<file path="src/rtl/uart_pkg.sv">
// -----------------------------------------------------------------------------
// uart_pkg
// Shared definitions for the UART blocks (this transmitter and the receiver).
//   uart_tx_state_t : transmitter FSM state encoding
//   UART_DATA_BITS  : data bits per character
//   UART_IDLE_LEVEL : line level while idle / during stop bits
//   UART_CLK_DIV    : default clocks per bit (100 MHz / 115200)
// Optional feature macro: UART_TX_PARITY_EN (adds the PARITY state).
// -----------------------------------------------------------------------------
package uart_pkg;

  localparam int   UART_DATA_BITS  = 8;
  localparam logic UART_IDLE_LEVEL = 1'b1;
  localparam int   UART_CLK_DIV    = 868;

`ifdef UART_TX_PARITY_EN
  typedef enum logic [2:0] {
    ST_IDLE   = 3'd0,
    ST_START  = 3'd1,
    ST_DATA   = 3'd2,
    ST_PARITY = 3'd3,
    ST_STOP   = 3'd4
  } uart_tx_state_t;
`else
  typedef enum logic [2:0] {
    ST_IDLE   = 3'd0,
    ST_START  = 3'd1,
    ST_DATA   = 3'd2,
    ST_STOP   = 3'd4
  } uart_tx_state_t;
`endif

endpackage

</file>
<file path="src/rtl/uart_baud_gen.sv">
// -----------------------------------------------------------------------------
// uart_baud_gen
// Bit-period timer. While en is high a counter runs 0..CLK_DIV-1 and wraps;
// bit_end pulses for the one cycle in which the counter sits at CLK_DIV-1.
// The counter is held at 0 while en is low, so it restarts cleanly when en
// rises and the first bit_end comes exactly CLK_DIV cycles later.
// Ports:
//   clk     in  system clock
//   reset   in  asynchronous active-low reset
//   en      in  run the timer
//   bit_end out one-cycle pulse at the last cycle of each bit period
// -----------------------------------------------------------------------------
module uart_baud_gen #(
  parameter int CLK_DIV = uart_pkg::UART_CLK_DIV
) (
  input  logic clk,
  input  logic reset,
  input  logic en,
  output logic bit_end
);

  localparam int            CW   = $clog2(CLK_DIV);
  localparam logic [CW-1:0] LAST = CW'(CLK_DIV - 1);

  logic [CW-1:0] cnt_q, cnt_d;

  always_comb begin
    cnt_d = cnt_q;
    if (!en) begin
      cnt_d = '0;
    end else if (cnt_q == LAST) begin
      cnt_d = '0;
    end else begin
      cnt_d = cnt_q + 1'b1;
    end
  end

  always_ff @(posedge clk or negedge reset) begin
    if (!reset) begin
      cnt_q <= '0;
    end else begin
      cnt_q <= cnt_d;
    end
  end

  assign bit_end = en && (cnt_q == LAST);

endmodule

</file>
<file path="src/rtl/uart_word_tx.sv">
// -----------------------------------------------------------------------------
// uart_word_tx
// Sends one NBYTES-byte word per handshake as back-to-back 8N1 characters,
// least-significant byte first. Byte k carries tx_word[8k+7:8k].
// Optional feature macro: UART_TX_PARITY_EN inserts an even-parity bit
// between data bit 7 and the stop bit (11 bit times per byte instead of 10).
//
// Handshake: a word is accepted on a rising clk edge where tx_valid && tx_ready.
// tx_word is sampled only at that edge; tx_valid/tx_word are ignored while
// busy. tx_ready is high only in IDLE, including the tx_done cycle, so a word
// held valid across the end of a frame is taken one edge after the last stop
// bit ends.
//
// Ports:
//   clk       in   system clock
//   reset     in   asynchronous active-low reset
//   tx_word   in   word to send (8*NBYTES bits)
//   tx_valid  in   producer has a word
//   tx_ready  out  block can accept a word
//   tx        out  serial line, idles high, driven from a flop
//   tx_busy   out  frame in progress (!tx_ready)
//   tx_done   out  one-cycle pulse after the last stop bit of the word
//   dbg_state out  current FSM state
// -----------------------------------------------------------------------------
module uart_word_tx
  import uart_pkg::*;
#(
  parameter int CLK_DIV = UART_CLK_DIV,
  parameter int NBYTES  = 4
) (
  input  logic                  clk,
  input  logic                  reset,
  input  logic [8*NBYTES-1:0]   tx_word,
  input  logic                  tx_valid,
  output logic                  tx_ready,
  output logic                  tx,
  output logic                  tx_busy,
  output logic                  tx_done,
  output uart_tx_state_t        dbg_state
);

  localparam int               W         = 8 * NBYTES;
  localparam int               BIW       = (NBYTES > 1) ? $clog2(NBYTES) : 1;
  localparam logic [BIW-1:0]   LAST_BYTE = BIW'(NBYTES - 1);
  localparam logic [2:0]       LAST_BIT  = 3'(UART_DATA_BITS - 1);

  uart_tx_state_t  state_q, state_d;
  logic [W-1:0]    shift_q, shift_d;
  logic [2:0]      bit_q,   bit_d;
  logic [BIW-1:0]  byte_q,  byte_d;
  logic            tx_q,    tx_d;
  logic            done_q,  done_d;

  logic            bit_end;
  logic            accept;

  assign tx_ready  = (state_q == ST_IDLE);
  assign tx_busy   = !tx_ready;
  assign accept    = tx_valid && tx_ready;
  assign tx        = tx_q;
  assign tx_done   = done_q;
  assign dbg_state = state_q;

  // The timer runs for the whole word; it wraps across byte boundaries so
  // consecutive characters follow with no gap.
  uart_baud_gen #(
    .CLK_DIV (CLK_DIV)
  ) u_baud (
    .clk     (clk),
    .reset   (reset),
    .en      (state_q != ST_IDLE),
    .bit_end (bit_end)
  );

  always_comb begin
    state_d = state_q;
    shift_d = shift_q;
    bit_d   = bit_q;
    byte_d  = byte_q;
    done_d  = 1'b0;
    tx_d    = UART_IDLE_LEVEL;

    case (state_q)
      ST_IDLE: begin
        if (accept) begin
          shift_d = tx_word;
          byte_d  = '0;
          bit_d   = '0;
          state_d = ST_START;
        end
      end
      ST_START: begin
        if (bit_end) begin
          bit_d   = '0;
          state_d = ST_DATA;
        end
      end
      ST_DATA: begin
        if (bit_end) begin
          if (bit_q == LAST_BIT) begin
`ifdef UART_TX_PARITY_EN
            state_d = ST_PARITY;
`else
            state_d = ST_STOP;
`endif
          end else begin
            bit_d = bit_q + 1'b1;
          end
        end
      end
`ifdef UART_TX_PARITY_EN
      ST_PARITY: begin
        if (bit_end) begin
          state_d = ST_STOP;
        end
      end
`endif
      ST_STOP: begin
        if (bit_end) begin
          if (byte_q < LAST_BYTE) begin
            byte_d  = byte_q + 1'b1;
            shift_d = shift_q >> UART_DATA_BITS;
            state_d = ST_START;
          end else begin
            state_d = ST_IDLE;
            done_d  = 1'b1;
          end
        end
      end
      default: begin
        state_d = ST_IDLE;
      end
    endcase

    // The line level is decoded from the state being entered, so tx changes
    // on the same edge as the state and comes straight out of a flop.
    case (state_d)
      ST_START:  tx_d = 1'b0;
      ST_DATA:   tx_d = shift_d[bit_d];
`ifdef UART_TX_PARITY_EN
      ST_PARITY: tx_d = ^shift_d[7:0];
`endif
      default:   tx_d = UART_IDLE_LEVEL;
    endcase
  end

  always_ff @(posedge clk or negedge reset) begin
    if (!reset) begin
      state_q <= ST_IDLE;
      shift_q <= '0;
      bit_q   <= '0;
      byte_q  <= '0;
      tx_q    <= UART_IDLE_LEVEL;
      done_q  <= 1'b0;
    end else begin
      state_q <= state_d;
      shift_q <= shift_d;
      bit_q   <= bit_d;
      byte_q  <= byte_d;
      tx_q    <= tx_d;
      done_q  <= done_d;
    end
  end

endmodule

</file>
<file path="config.mk">
export PLATFORM = ihp-sg13g2
export DESIGN_NAME = uart_word_tx
export DESIGN_NICKNAME = d
export VERILOG_FILES = /design/src/rtl/uart_pkg.sv /design/src/rtl/uart_baud_gen.sv /design/src/rtl/uart_word_tx.sv
export SDC_FILE = /design/constraint.sdc
export NUM_CORES = 1
export LEC_CHECK = 0
export BUFFER_PORTS_ARGS = -buffer_cell sg13g2_buf_2
export CAP_MARGIN = 0
export CORE_MARGIN = 25
export CORE_UTILIZATION = 54
export CTS_CLUSTER_DIAMETER = 100
export DETAILED_ROUTE_END_ITERATION = 10
export HOLD_SLACK_MARGIN = 0.08
export PLACE_DENSITY = 0.78
export SLEW_MARGIN = 40
export SYNTH_ARGS = -nofsm -noshare
export SYNTH_HDL_FRONTEND = slang
export SYNTH_HIERARCHICAL = 1
export SYNTH_SLANG_ARGS = --single-unit
</file>
<file path="constraint.sdc">
create_clock -name clk -period 5.5 [get_ports clk]
set_input_delay 0.275 -clock clk [delete_from_list [all_inputs] [get_ports clk]]
set_output_delay 0.275 -clock clk [all_outputs]
set_load 0.02 [all_outputs]
</file>
==> results of run 1 <==
worst max-delay path: stages (launching register included):
cell and delay, ns:
dfrbpq_1 0.24, nand4_1 0.31, nor3_1 0.38, nand2b_1 0.15
or3_1 0.22, buf_1 0.14, a221oi_1 0.21, mux4_1 0.23
nand3b_1 0.09, nand4_1 0.06
routing by layer:
metal | vias up | routed length [um]
Metal4 | 0 | 213
Metal2 | 923 | 4570
Metal5 | - | 0
Metal1 | 1123 | -
Metal3 | 44 | 3470
state kept, by name, summed over array words and instances (netlist names):
name,flops
tx,1
u_baud/cnt_q,10
bit_q,3
tx_done,1
dbg_state,3
byte_q,2
shift_q,32
path summary, 6_finish.rpt:
path	end	cells after the start	slack (ns)	start
setup / recovery	tx	9	3.34	u_baud/cnt_q[0]
hold / removal	shift_q[28]	3	0.20	tx_word[28]
setup reg to reg	tx	9	3.34	u_baud/cnt_q[0]
hold reg to reg	shift_q[13]	2	0.29	shift_q[13]
max in group asynchronous	u_baud/cnt_q[4]	5	4.22	reset
min in group asynchronous	shift_q[31]	1	0.24	reset
area by class of cell:
class,count,area [um2],share of cell area
Clock inverter,4,21.8,0.00419
Clock buffer,9,131,0.0251
Timing Repair Buffer,66,553,0.106
Multi-Input combinational cell,182,1780,0.343
Sequential cell,52,2550,0.490
Inverter,30,163,0.0314
through the flow:
step,hold WS (ns),total power [mW]
floorplan,0.266,0.499
global placement,0.273,0.513
detailed placement,0.279,0.513
CTS,0.188,0.652
global route,0.181,0.667
finish,0.199,0.648
placed cells by master (no fill, tap or decap), types with 2 or more instances in the layout:
cell	instances
and2_1	6
nor4_1	7
o21ai_1	11
nand2_1	53
a22oi_1	19
nor3_1	6
dfrbpq_1	52
buf_2	41
nand4_1	8
buf_1	25
nand2b_1	2
nor2b_1	4
xor2_1	2
nand3b_1	6
buf_4	9
a21oi_1	11
inv_1	34
a221oi_1	8
nand3_1	5
xnor2_1	5
nor3_2	2
mux2_1	2
a21o_1	3
nor2_1	17
power by group:
| part | switching, mW | total [mW] | internal, mW |
|---|---|---|---|
| clock | 0.0798 | 0.142 | 0.0625 |
| combinational | 0.00761 | 0.0144 | 0.00677 |
| sequential | 0 | 0.492 | 0.491 |
| total | 0.0874 | 0.648 | 0.561 |
logic make-up (layout without fill, tap and decap cells):
logic type      count (synthesis)  count (layout)
simple gates                  119             119
compound gates                 52              52
flops                          52              52
buf+inv                        43             109
xor+xnor                        7               7
mux                             4               4
==> impl_metrics.env, run 1 <==
export IMPL_outcome="completed"
export IMPL_cts_hold_buf=0
export IMPL_cts_tree="built"
export IMPL_yosys_area_top_type="dfrbpq_1"
export IMPL_synthTopCellsByArea="dfrbpq_1, nand2_1, a22oi_1"
export IMPL_synth_flop_cell="dfrbpq_1"
export IMPL_syn_area_um2=4650
export IMPL_grtUsageTotal=0.0579
export IMPL_cts_made_buffers=9
export IMPL_rsz0062_at_grt="false"
export IMPL_gr_usage_metal3=0.0844
export IMPL_postRouteAntennaNets=0
export IMPL_die_x_um=143
export IMPL_yosys_area_share_simple=0.220
export IMPL_synth_seq_cells=52
export IMPL_setup_ws_ns=3.34
export IMPL_drv_cap=0
export IMPL_cp_data_arrival_time_ns=2.27
export IMPL_tns_ns=0
export IMPL_drive_gt1_frac=0.157
export IMPL_gp_congestion=0.491
export IMPL_first_pass_iters=4
export IMPL_pin_count=42
export IMPL_port_buffers=41
export IMPL_dp_hpwl_um=6500
export IMPL_cts_root_buf="buf_4"
export IMPL_syn2layout_area_growth_pct=11.7
export IMPL_crit_fanout=6
export IMPL_yosysTopAreaCellShare=0.548
export IMPL_p_per_area_nw_per_um2=125
export IMPL_synthTopCellsByCount="nand2_1, dfrbpq_1, inv_1"
export IMPL_wl_per_cell_um=24.1
export IMPL_drv_slew=0
export IMPL_insertion_delay_ns=0.23
export IMPL_grt_start_max_net_pins=9
export IMPL_metal2_usage=0.156
export IMPL_cellLeakagePower_nw=218
export IMPL_cp_end_kind="flop"
export IMPL_die_area_um2=20400
export IMPL_path_class="flop to flop"
export IMPL_syn_nets=312
export IMPL_use_metal4=0
export IMPL_dp_cells=330
export IMPL_numClockSinks=52
export IMPL_hp_class="input port to flop"
export IMPL_hold_violations=0
export IMPL_synth_comb_area_leader="simple AND/OR/NAND/NOR gates"
export IMPL_finalCritPeriodShare=0.393
export IMPL_top_usage_layer="Metal2"
export IMPL_tap_cells=0
export IMPL_antenna_found_initial=0
export IMPL_finalNonFillerCells=343
export IMPL_final_nets=376
export IMPL_n_antenna_cell=0
export IMPL_startpoint_type="flop"
export IMPL_gr_total_overflow=0
export IMPL_clockBufferDepth=2
export IMPL_setup_violations_final=0
export IMPL_ys_types=30
export IMPL_fin_util=0.622
export IMPL_dpl_instance_area_um2=5050
export IMPL_core_area_um2=8360
export IMPL_path_clk_slew_ns=0.05
export IMPL_grt_pass1_wl_um=12900
export IMPL_vias=2090
export IMPL_die_h_um=143
export IMPL_nFillCells=455
export IMPL_synth_compound_area_frac=0.120
export IMPL_drt_vias_per_instance=6.09
export IMPL_drv_fanout=0
export IMPL_finalCriticalPeriod_ns=2.16
export IMPL_fp_row_count=24
export IMPL_synth_mux_area_frac=0.0203
export IMPL_drt_iter0_drc=154
export IMPL_postCtsSetupRepairBufs=0
export IMPL_syn_area_per_cell_um2=16.8
export IMPL_max_freq_mhz=463
export IMPL_synthXorXnorAreaFrac=0.0218
export IMPL_ir_worst_vdd_mv=1.17
export IMPL_yosysWarnings=4
export IMPL_grt_pass1_vias=2104
export IMPL_cts_resized=0
export IMPL_fin_area_um2=5200
export IMPL_initial_core_util=0.556
export IMPL_wl_um=8250
export IMPL_crit_required_ns=5.61
export IMPL_tightest_slew_ns=0.362
export IMPL_netlist_instances=277
export IMPL_post_place_ws_ns=3.37
export IMPL_yosysSeqAreaShare=0.548
export IMPL_fin_skew_ns=0.00510
export IMPL_synth_most_common_cell="nand2_1"
export IMPL_max_slew_margin=0.856
export IMPL_drc=0
export IMPL_cts_max_level=3
Power figures use the tool's default switching activity.
==> run 2: changes to the inputs <==
Settings changed: CORE_UTILIZATION 54 to 51, PLACE_DENSITY 0.78 to 0.77.
Clock period 5.5 ns to 1.9 ns, I/O delays scaled along.
==> run 2 against run 1 <==
Compared with the run above:
- hold slack worse by 0.11 ns
- via count up 7.0%
- global-route usage grew 0.25 points
- core utilization rose by 3.5 points
- total power grew to 2.9 times the previous value
- first-iteration DRC count grew 33%
==> impl_metrics.env, run 2 (synthesis gave the netlist of run 1 again) <==
export IMPL_outcome="completed"
export IMPL_grt_pass1_vias=2317
export IMPL_grt_pass1_wl_um=14600
export IMPL_core_area_um2=8620
export IMPL_tightest_slew_ns=0.284
export IMPL_crit_required_ns=2.01
export IMPL_setup_ws_ns=0.173
export IMPL_die_x_um=146
export IMPL_max_slew_margin=0.887
export IMPL_path_clk_slew_ns=0.05
export IMPL_reg_top3="shift_q x32, u_baud/cnt_q x10"
export IMPL_drt_vias_per_instance=6.00
export IMPL_syn2layout_area_growth_pct=21.7
export IMPL_cts_made_buffers=9
export IMPL_fin_skew_ns=0.00501
export IMPL_finalNonFillerCells=373
export IMPL_drive_gt1_frac=0.161
export IMPL_drc=0
export IMPL_rsz0062_at_grt="false"
export IMPL_drv_slew=0
export IMPL_pin_count=42
export IMPL_layout_commonest_cell="nand2_1"
export IMPL_p_per_area_nw_per_um2=337
export IMPL_min_path_cells=3
export IMPL_gp_congestion=0.493
export IMPL_crit_fanout=5
export IMPL_ir_worst_vdd_mv=4.13
export IMPL_setup_violations_final=0
export IMPL_cts_max_level=3
export IMPL_cellLeakagePower_nw=220
export IMPL_initial_core_util=0.540
export IMPL_port_buffers=41
export IMPL_postRouteAntennaNets=0
export IMPL_largest_reg_flops=32
export IMPL_hp_class="input port to flop"
export IMPL_grt_start_max_net_pins=9
export IMPL_cts_tree="built"
export IMPL_drv_fanout=0
export IMPL_dp_cells=334
export IMPL_n_antenna_cell=0
export IMPL_clockBufferDepth=2
export IMPL_fp_row_count=24
export IMPL_tns_ns=0
export IMPL_hold_violations=0
export IMPL_cp_end_kind="flop"
export IMPL_largest_register="shift_q"
export IMPL_path_class="flop to flop"
export IMPL_final_nets=406
export IMPL_wl_per_cell_um=24.1
export IMPL_startpoint_type="flop"
export IMPL_grtUsageTotal=0.0604
export IMPL_dpl_instance_area_um2=5090
export IMPL_r2r_slack_ns=0.17
export IMPL_numClockSinks=52
export IMPL_fin_area_um2=5660
export IMPL_die_h_um=146
export IMPL_insertion_delay_ns=0.23
export IMPL_dp_hpwl_um=6740
export IMPL_cts_root_buf="buf_4"
export IMPL_antenna_found_initial=0
export IMPL_max_freq_mhz=579
export IMPL_tap_cells=0
export IMPL_fin_util=0.657
export IMPL_gr_total_overflow=0
export IMPL_post_place_ws_ns=0.158
export IMPL_wl_um=9000
export IMPL_drt_iter0_drc=205
export IMPL_finalCritPeriodShare=0.909
export IMPL_die_area_um2=21200
export IMPL_finalCriticalPeriod_ns=1.73
export IMPL_vias=2237
export IMPL_worstRegToRegCells=10
export IMPL_first_pass_iters=4
export IMPL_nFillCells=425
export IMPL_cp_data_arrival_time_ns=1.84
export IMPL_drv_cap=0
export IMPL_layout_common_cells="nand2_1, dfrbpq_1, buf_2"
[run 2: per-layer routing]
| layer | track usage | wire (um) | share of wire | vias up |
|---|---|---|---|---|
| Metal5 | 0 | 0 | 0 | - |
| Metal4 | 0.000857 | 211 | 0.023 | 0 |
| Metal3 | 0.0902 | 3920 | 0.44 | 47 |
| Metal2 | 0.159 | 4870 | 0.54 | 1002 |
| Metal1 | - | - | - | 1188 |
[run 2: timing repair]
action / in CTS / in global routing
setup endpoints to repair: 0 / 1
gates resized for setup: 0 / 2
endpoints found under the hold margin: 27 / 0
setup buffers: 0 / 1
hold buffers: 25 / 0
[run 2: final timing paths]
| path | from | end |
|---|---|---|
| setup / recovery | u_baud/cnt_q[8] | tx |
| hold / removal | tx_word[6] | shift_q[6] |
| setup reg to reg | u_baud/cnt_q[8] | tx |
| hold reg to reg | byte_q[1] | tx_done |
| max in group asynchronous | reset | u_baud/cnt_q[1] |
| min in group asynchronous | reset | shift_q[22] |
[run 2: worst max-delay path: stages (launching register included)]
cell and delay (ns):
dfrbpq_1 0.22, nor2b_1 0.12, nand4_1 0.15, nor3_2 0.15, nand2b_2 0.10, or3_1 0.21
buf_1 0.13, a221oi_1 0.19, mux2_1 0.15, nand4_1 0.13, nand4_1 0.06
[run 2: final cells by class]
cell class                 instances  area (um2)  share of cell area
sequential                        52        2550               0.450
multi-input combinational        182        1790               0.317
timing repair buffer              96        1000               0.177
inverter                          30         165              0.0292
clock buffer                       9         131              0.0231
clock inverter                     4        21.8             0.00384
[run 2: power by group]
part           switching [mW]  internal, mW
logic                  0.0279        0.0476
clock network           0.226         0.181
registers                   0          1.42
total                   0.254          1.65
[run 2: per-stage QoR]
stage	total power [mW]	hold WS, ns
floorplan	1.44	0.191
global placement	1.48	0.254
detailed placement	1.49	0.258
CTS	1.92	0.0861
global route	1.96	0.0825
finish	1.91	0.0910
==> run 3: changes to the inputs <==
Settings changed: SYNTH_HIERARCHICAL 1 to default.
==> run 3 against run 2 <==
Compared with the run above:
- clock skew fell by 0.0013 ns
- largest cell class unchanged
- synthesized cell count grew 0.36%
- critical path type unchanged
- total power rose by 26%
- sequential share of layout area grew 0.19 points
- setup slack better by 0.024 ns
- critical endpoint unchanged
- largest power group unchanged
- die area up 0.30%
- core utilization decreased by 0.27 points
- synthesized area grew 0.47%
- non-clock buffer count is 2 lower
- register-to-register slack improved by 0.02 ns
- combinational power rose to 3.5 times the previous value
- global-route usage down 0.23 points
==> impl_metrics.env, run 3 <==
export IMPL_outcome="completed"
export IMPL_yosysSeqAreaShare=0.545
export IMPL_grt_start_max_net_pins=9
export IMPL_max_freq_mhz=587
export IMPL_setup_violations_final=0
export IMPL_worstReg2RegStart="u_baud.cnt_q[2]"
export IMPL_multi_input_area_um2=1830
export IMPL_finalCritPeriodShare=0.897
export IMPL_hold_ws_ns=0.110
export IMPL_cts_max_level=3
export IMPL_syn2layout_area_growth_pct=20.7
export IMPL_postRouteAntennaNets=0
export IMPL_tns_ns=0
export IMPL_crit_required_ns=2.02
export IMPL_die_area_um2=21200
export IMPL_largest_reg_flops=32
export IMPL_p_per_area_nw_per_um2=427
export IMPL_finalCriticalPeriod_ns=1.70
export IMPL_synth_seq_cells=52
export IMPL_synth_most_common_cell="nand2_1"
export IMPL_r2r_slack_ns=0.20
export IMPL_grt_pass1_vias=2327
export IMPL_insertion_delay_ns=0.23
export IMPL_seqCellArea_um2=2550
export IMPL_wl_per_cell_um=24.2
export IMPL_cp_end_kind="flop"
export IMPL_wl_um=8960
export IMPL_yosysWarnings=1
export IMPL_crit_fanout=8
export IMPL_cts_made_buffers=9
export IMPL_gr_total_overflow=0
export IMPL_largest_register="shift_q"
export IMPL_nFillCells=415
export IMPL_crit_end="tx"
export IMPL_cts_resized=0
export IMPL_synthTopCellsByCount="nand2_1, dfrbpq_1, inv_1"
export IMPL_drv_fanout=0
export IMPL_rsz0062_at_grt="false"
export IMPL_yosys_area_top_type="dfrbpq_1"
export IMPL_reg2reg_to="tx"
export IMPL_layout_commonest_cell="nand2_1"
export IMPL_reg_top3="shift_q x32, u_baud.cnt_q x10"
export IMPL_drive_gt1_frac=0.149
export IMPL_n_antenna_cell=0
export IMPL_numClockSinks=52
export IMPL_hold_violations=0
export IMPL_tap_cells=0
export IMPL_grt_pass1_wl_um=14200
export IMPL_max_slew_margin=0.885
export IMPL_drt_iter0_drc=205
export IMPL_startpoint_type="flop"
export IMPL_path_clk_slew_ns=0.05
export IMPL_first_pass_iters=4
export IMPL_cts_root_buf="buf_4"
export IMPL_netlist_instances=278
export IMPL_hp_class="input port to async pin"
export IMPL_drv_cap=0
export IMPL_critPathLaunch="u_baud.cnt_q[2]"
export IMPL_clockBufferDepth=2
export IMPL_die_x_um=146
export IMPL_antenna_found_initial=0
export IMPL_grtUsageTotal=0.0581
export IMPL_final_nets=403
export IMPL_ys_types=29
export IMPL_cp_data_arrival_time_ns=1.82
export IMPL_cts_tree="built"
export IMPL_synth_flop_cell="dfrbpq_1"
export IMPL_pin_count=42
export IMPL_gp_congestion=0.495
export IMPL_fin_skew_ns=0.00375
export IMPL_yosysTopAreaCellShare=0.545
export IMPL_path_class="flop to flop"
export IMPL_core_area_um2=8620
export IMPL_syn_nets=313
export IMPL_syn_area_um2=4670
export IMPL_initial_core_util=0.542
export IMPL_ir_worst_vdd_mv=2.32
export IMPL_dp_hpwl_um=6640
export IMPL_drc=0
export IMPL_syn_area_per_cell_um2=16.8
export IMPL_drv_slew=0
export IMPL_die_h_um=146
export IMPL_layout_common_cells="nand2_1, dfrbpq_1, buf_2"
export IMPL_drt_vias_per_instance=6.07
export IMPL_cellLeakagePower_nw=223
export IMPL_worstRegToRegCells=9
export IMPL_port_buffers=41
export IMPL_vias=2246
export IMPL_fp_row_count=24
export IMPL_synthTopCellsByArea="dfrbpq_1, nand2_1, a22oi_1"
export IMPL_postCtsSetupRepairBufs=0
export IMPL_tightest_slew_ns=0.288
==> run 3: repair_timing <==
| item | 4_1_cts | 5_1_grt |
|---|---|---|
| hold endpoints to repair | 24 | 0 |
| hold buffers | 24 | 0 |
| setup endpoints to repair | 0 | 0 |
==> run 3: worst max-delay path, stage by stage (launching register included) <==
cell and delay, ns:
dfrbpq_1 0.21, or2_1 0.12, nor4_2 0.16, buf_1 0.18
a21oi_2 0.10, buf_1 0.17, a221oi_1 0.23, mux2_1 0.15
mux4_1 0.17, mux2_1 0.10
==> run 3: cell families (layout without fill, tap and decap cells) <==
| family | count (synthesis) | after routing | share of synthesized area |
|---|---|---|---|
| XOR/XNOR | 9 | 9 | 0.0280 |
| AND/OR/NAND/NOR | 115 | 115 | 0.203 |
| multiplexers | 8 | 8 | 0.0353 |
| flip-flops | 52 | 52 | 0.545 |
| AO/OA/AOI/OAI | 54 | 54 | 0.124 |
| buffers and inverters | 40 | 132 | 0.0644 |
==> run 3: worst min-delay path by stage <==
stage	from	to	slack (ns)	cells past startpoint
2_1_floorplan	reset	bit_q[0]	0.19	0
3_3_place_gp	tx_word[31]	shift_q[31]	0.26	3
3_5_place_dp	tx_word[30]	shift_q[30]	0.26	3
4_1_cts	reset	shift_q[27]	0.10	1
5_1_grt	reset	shift_q[26]	0.1	1
6_report	reset	shift_q[16]	0.11	1
==> run 3: final cells by class <==
class,count,area share
clock buffer,9,0.0232
timing repair buffer,94,0.173
clock inverter,4,0.00386
inverter,25,0.0241
multi-input combinational,186,0.324
sequential,52,0.452
==> run 3: per-stage QoR <==
step	util	cells	instance area, um2	power (mW)	setup slack (ns)
after floorplan	-	278	4670	1.89	0.328
after global placement	0.591	333	5090	1.96	0.276
after detailed placement	0.591	333	5090	1.98	0.230
after CTS	0.654	370	5640	2.42	0.216
after global routing	0.654	370	5640	2.50	0.0540
final	0.654	370	5640	2.41	0.196
==> run 3: power by group <==
group,internal [mW],switching [mW]
clock network,0.181,0.235
logic,0.143,0.120
registers,1.66,0.0644
==> run 3: layer usage <==
layer | up-vias | part of all wire | routed length, um | global-route usage
Metal3 | 49 | 0.42 | 3790 | 0.0882
Metal5 | - | 0 | 0 | 0
Metal2 | 1034 | 0.55 | 4970 | 0.151
Metal4 | 0 | 0.022 | 200 | 0
Metal1 | 1163 | - | - | -
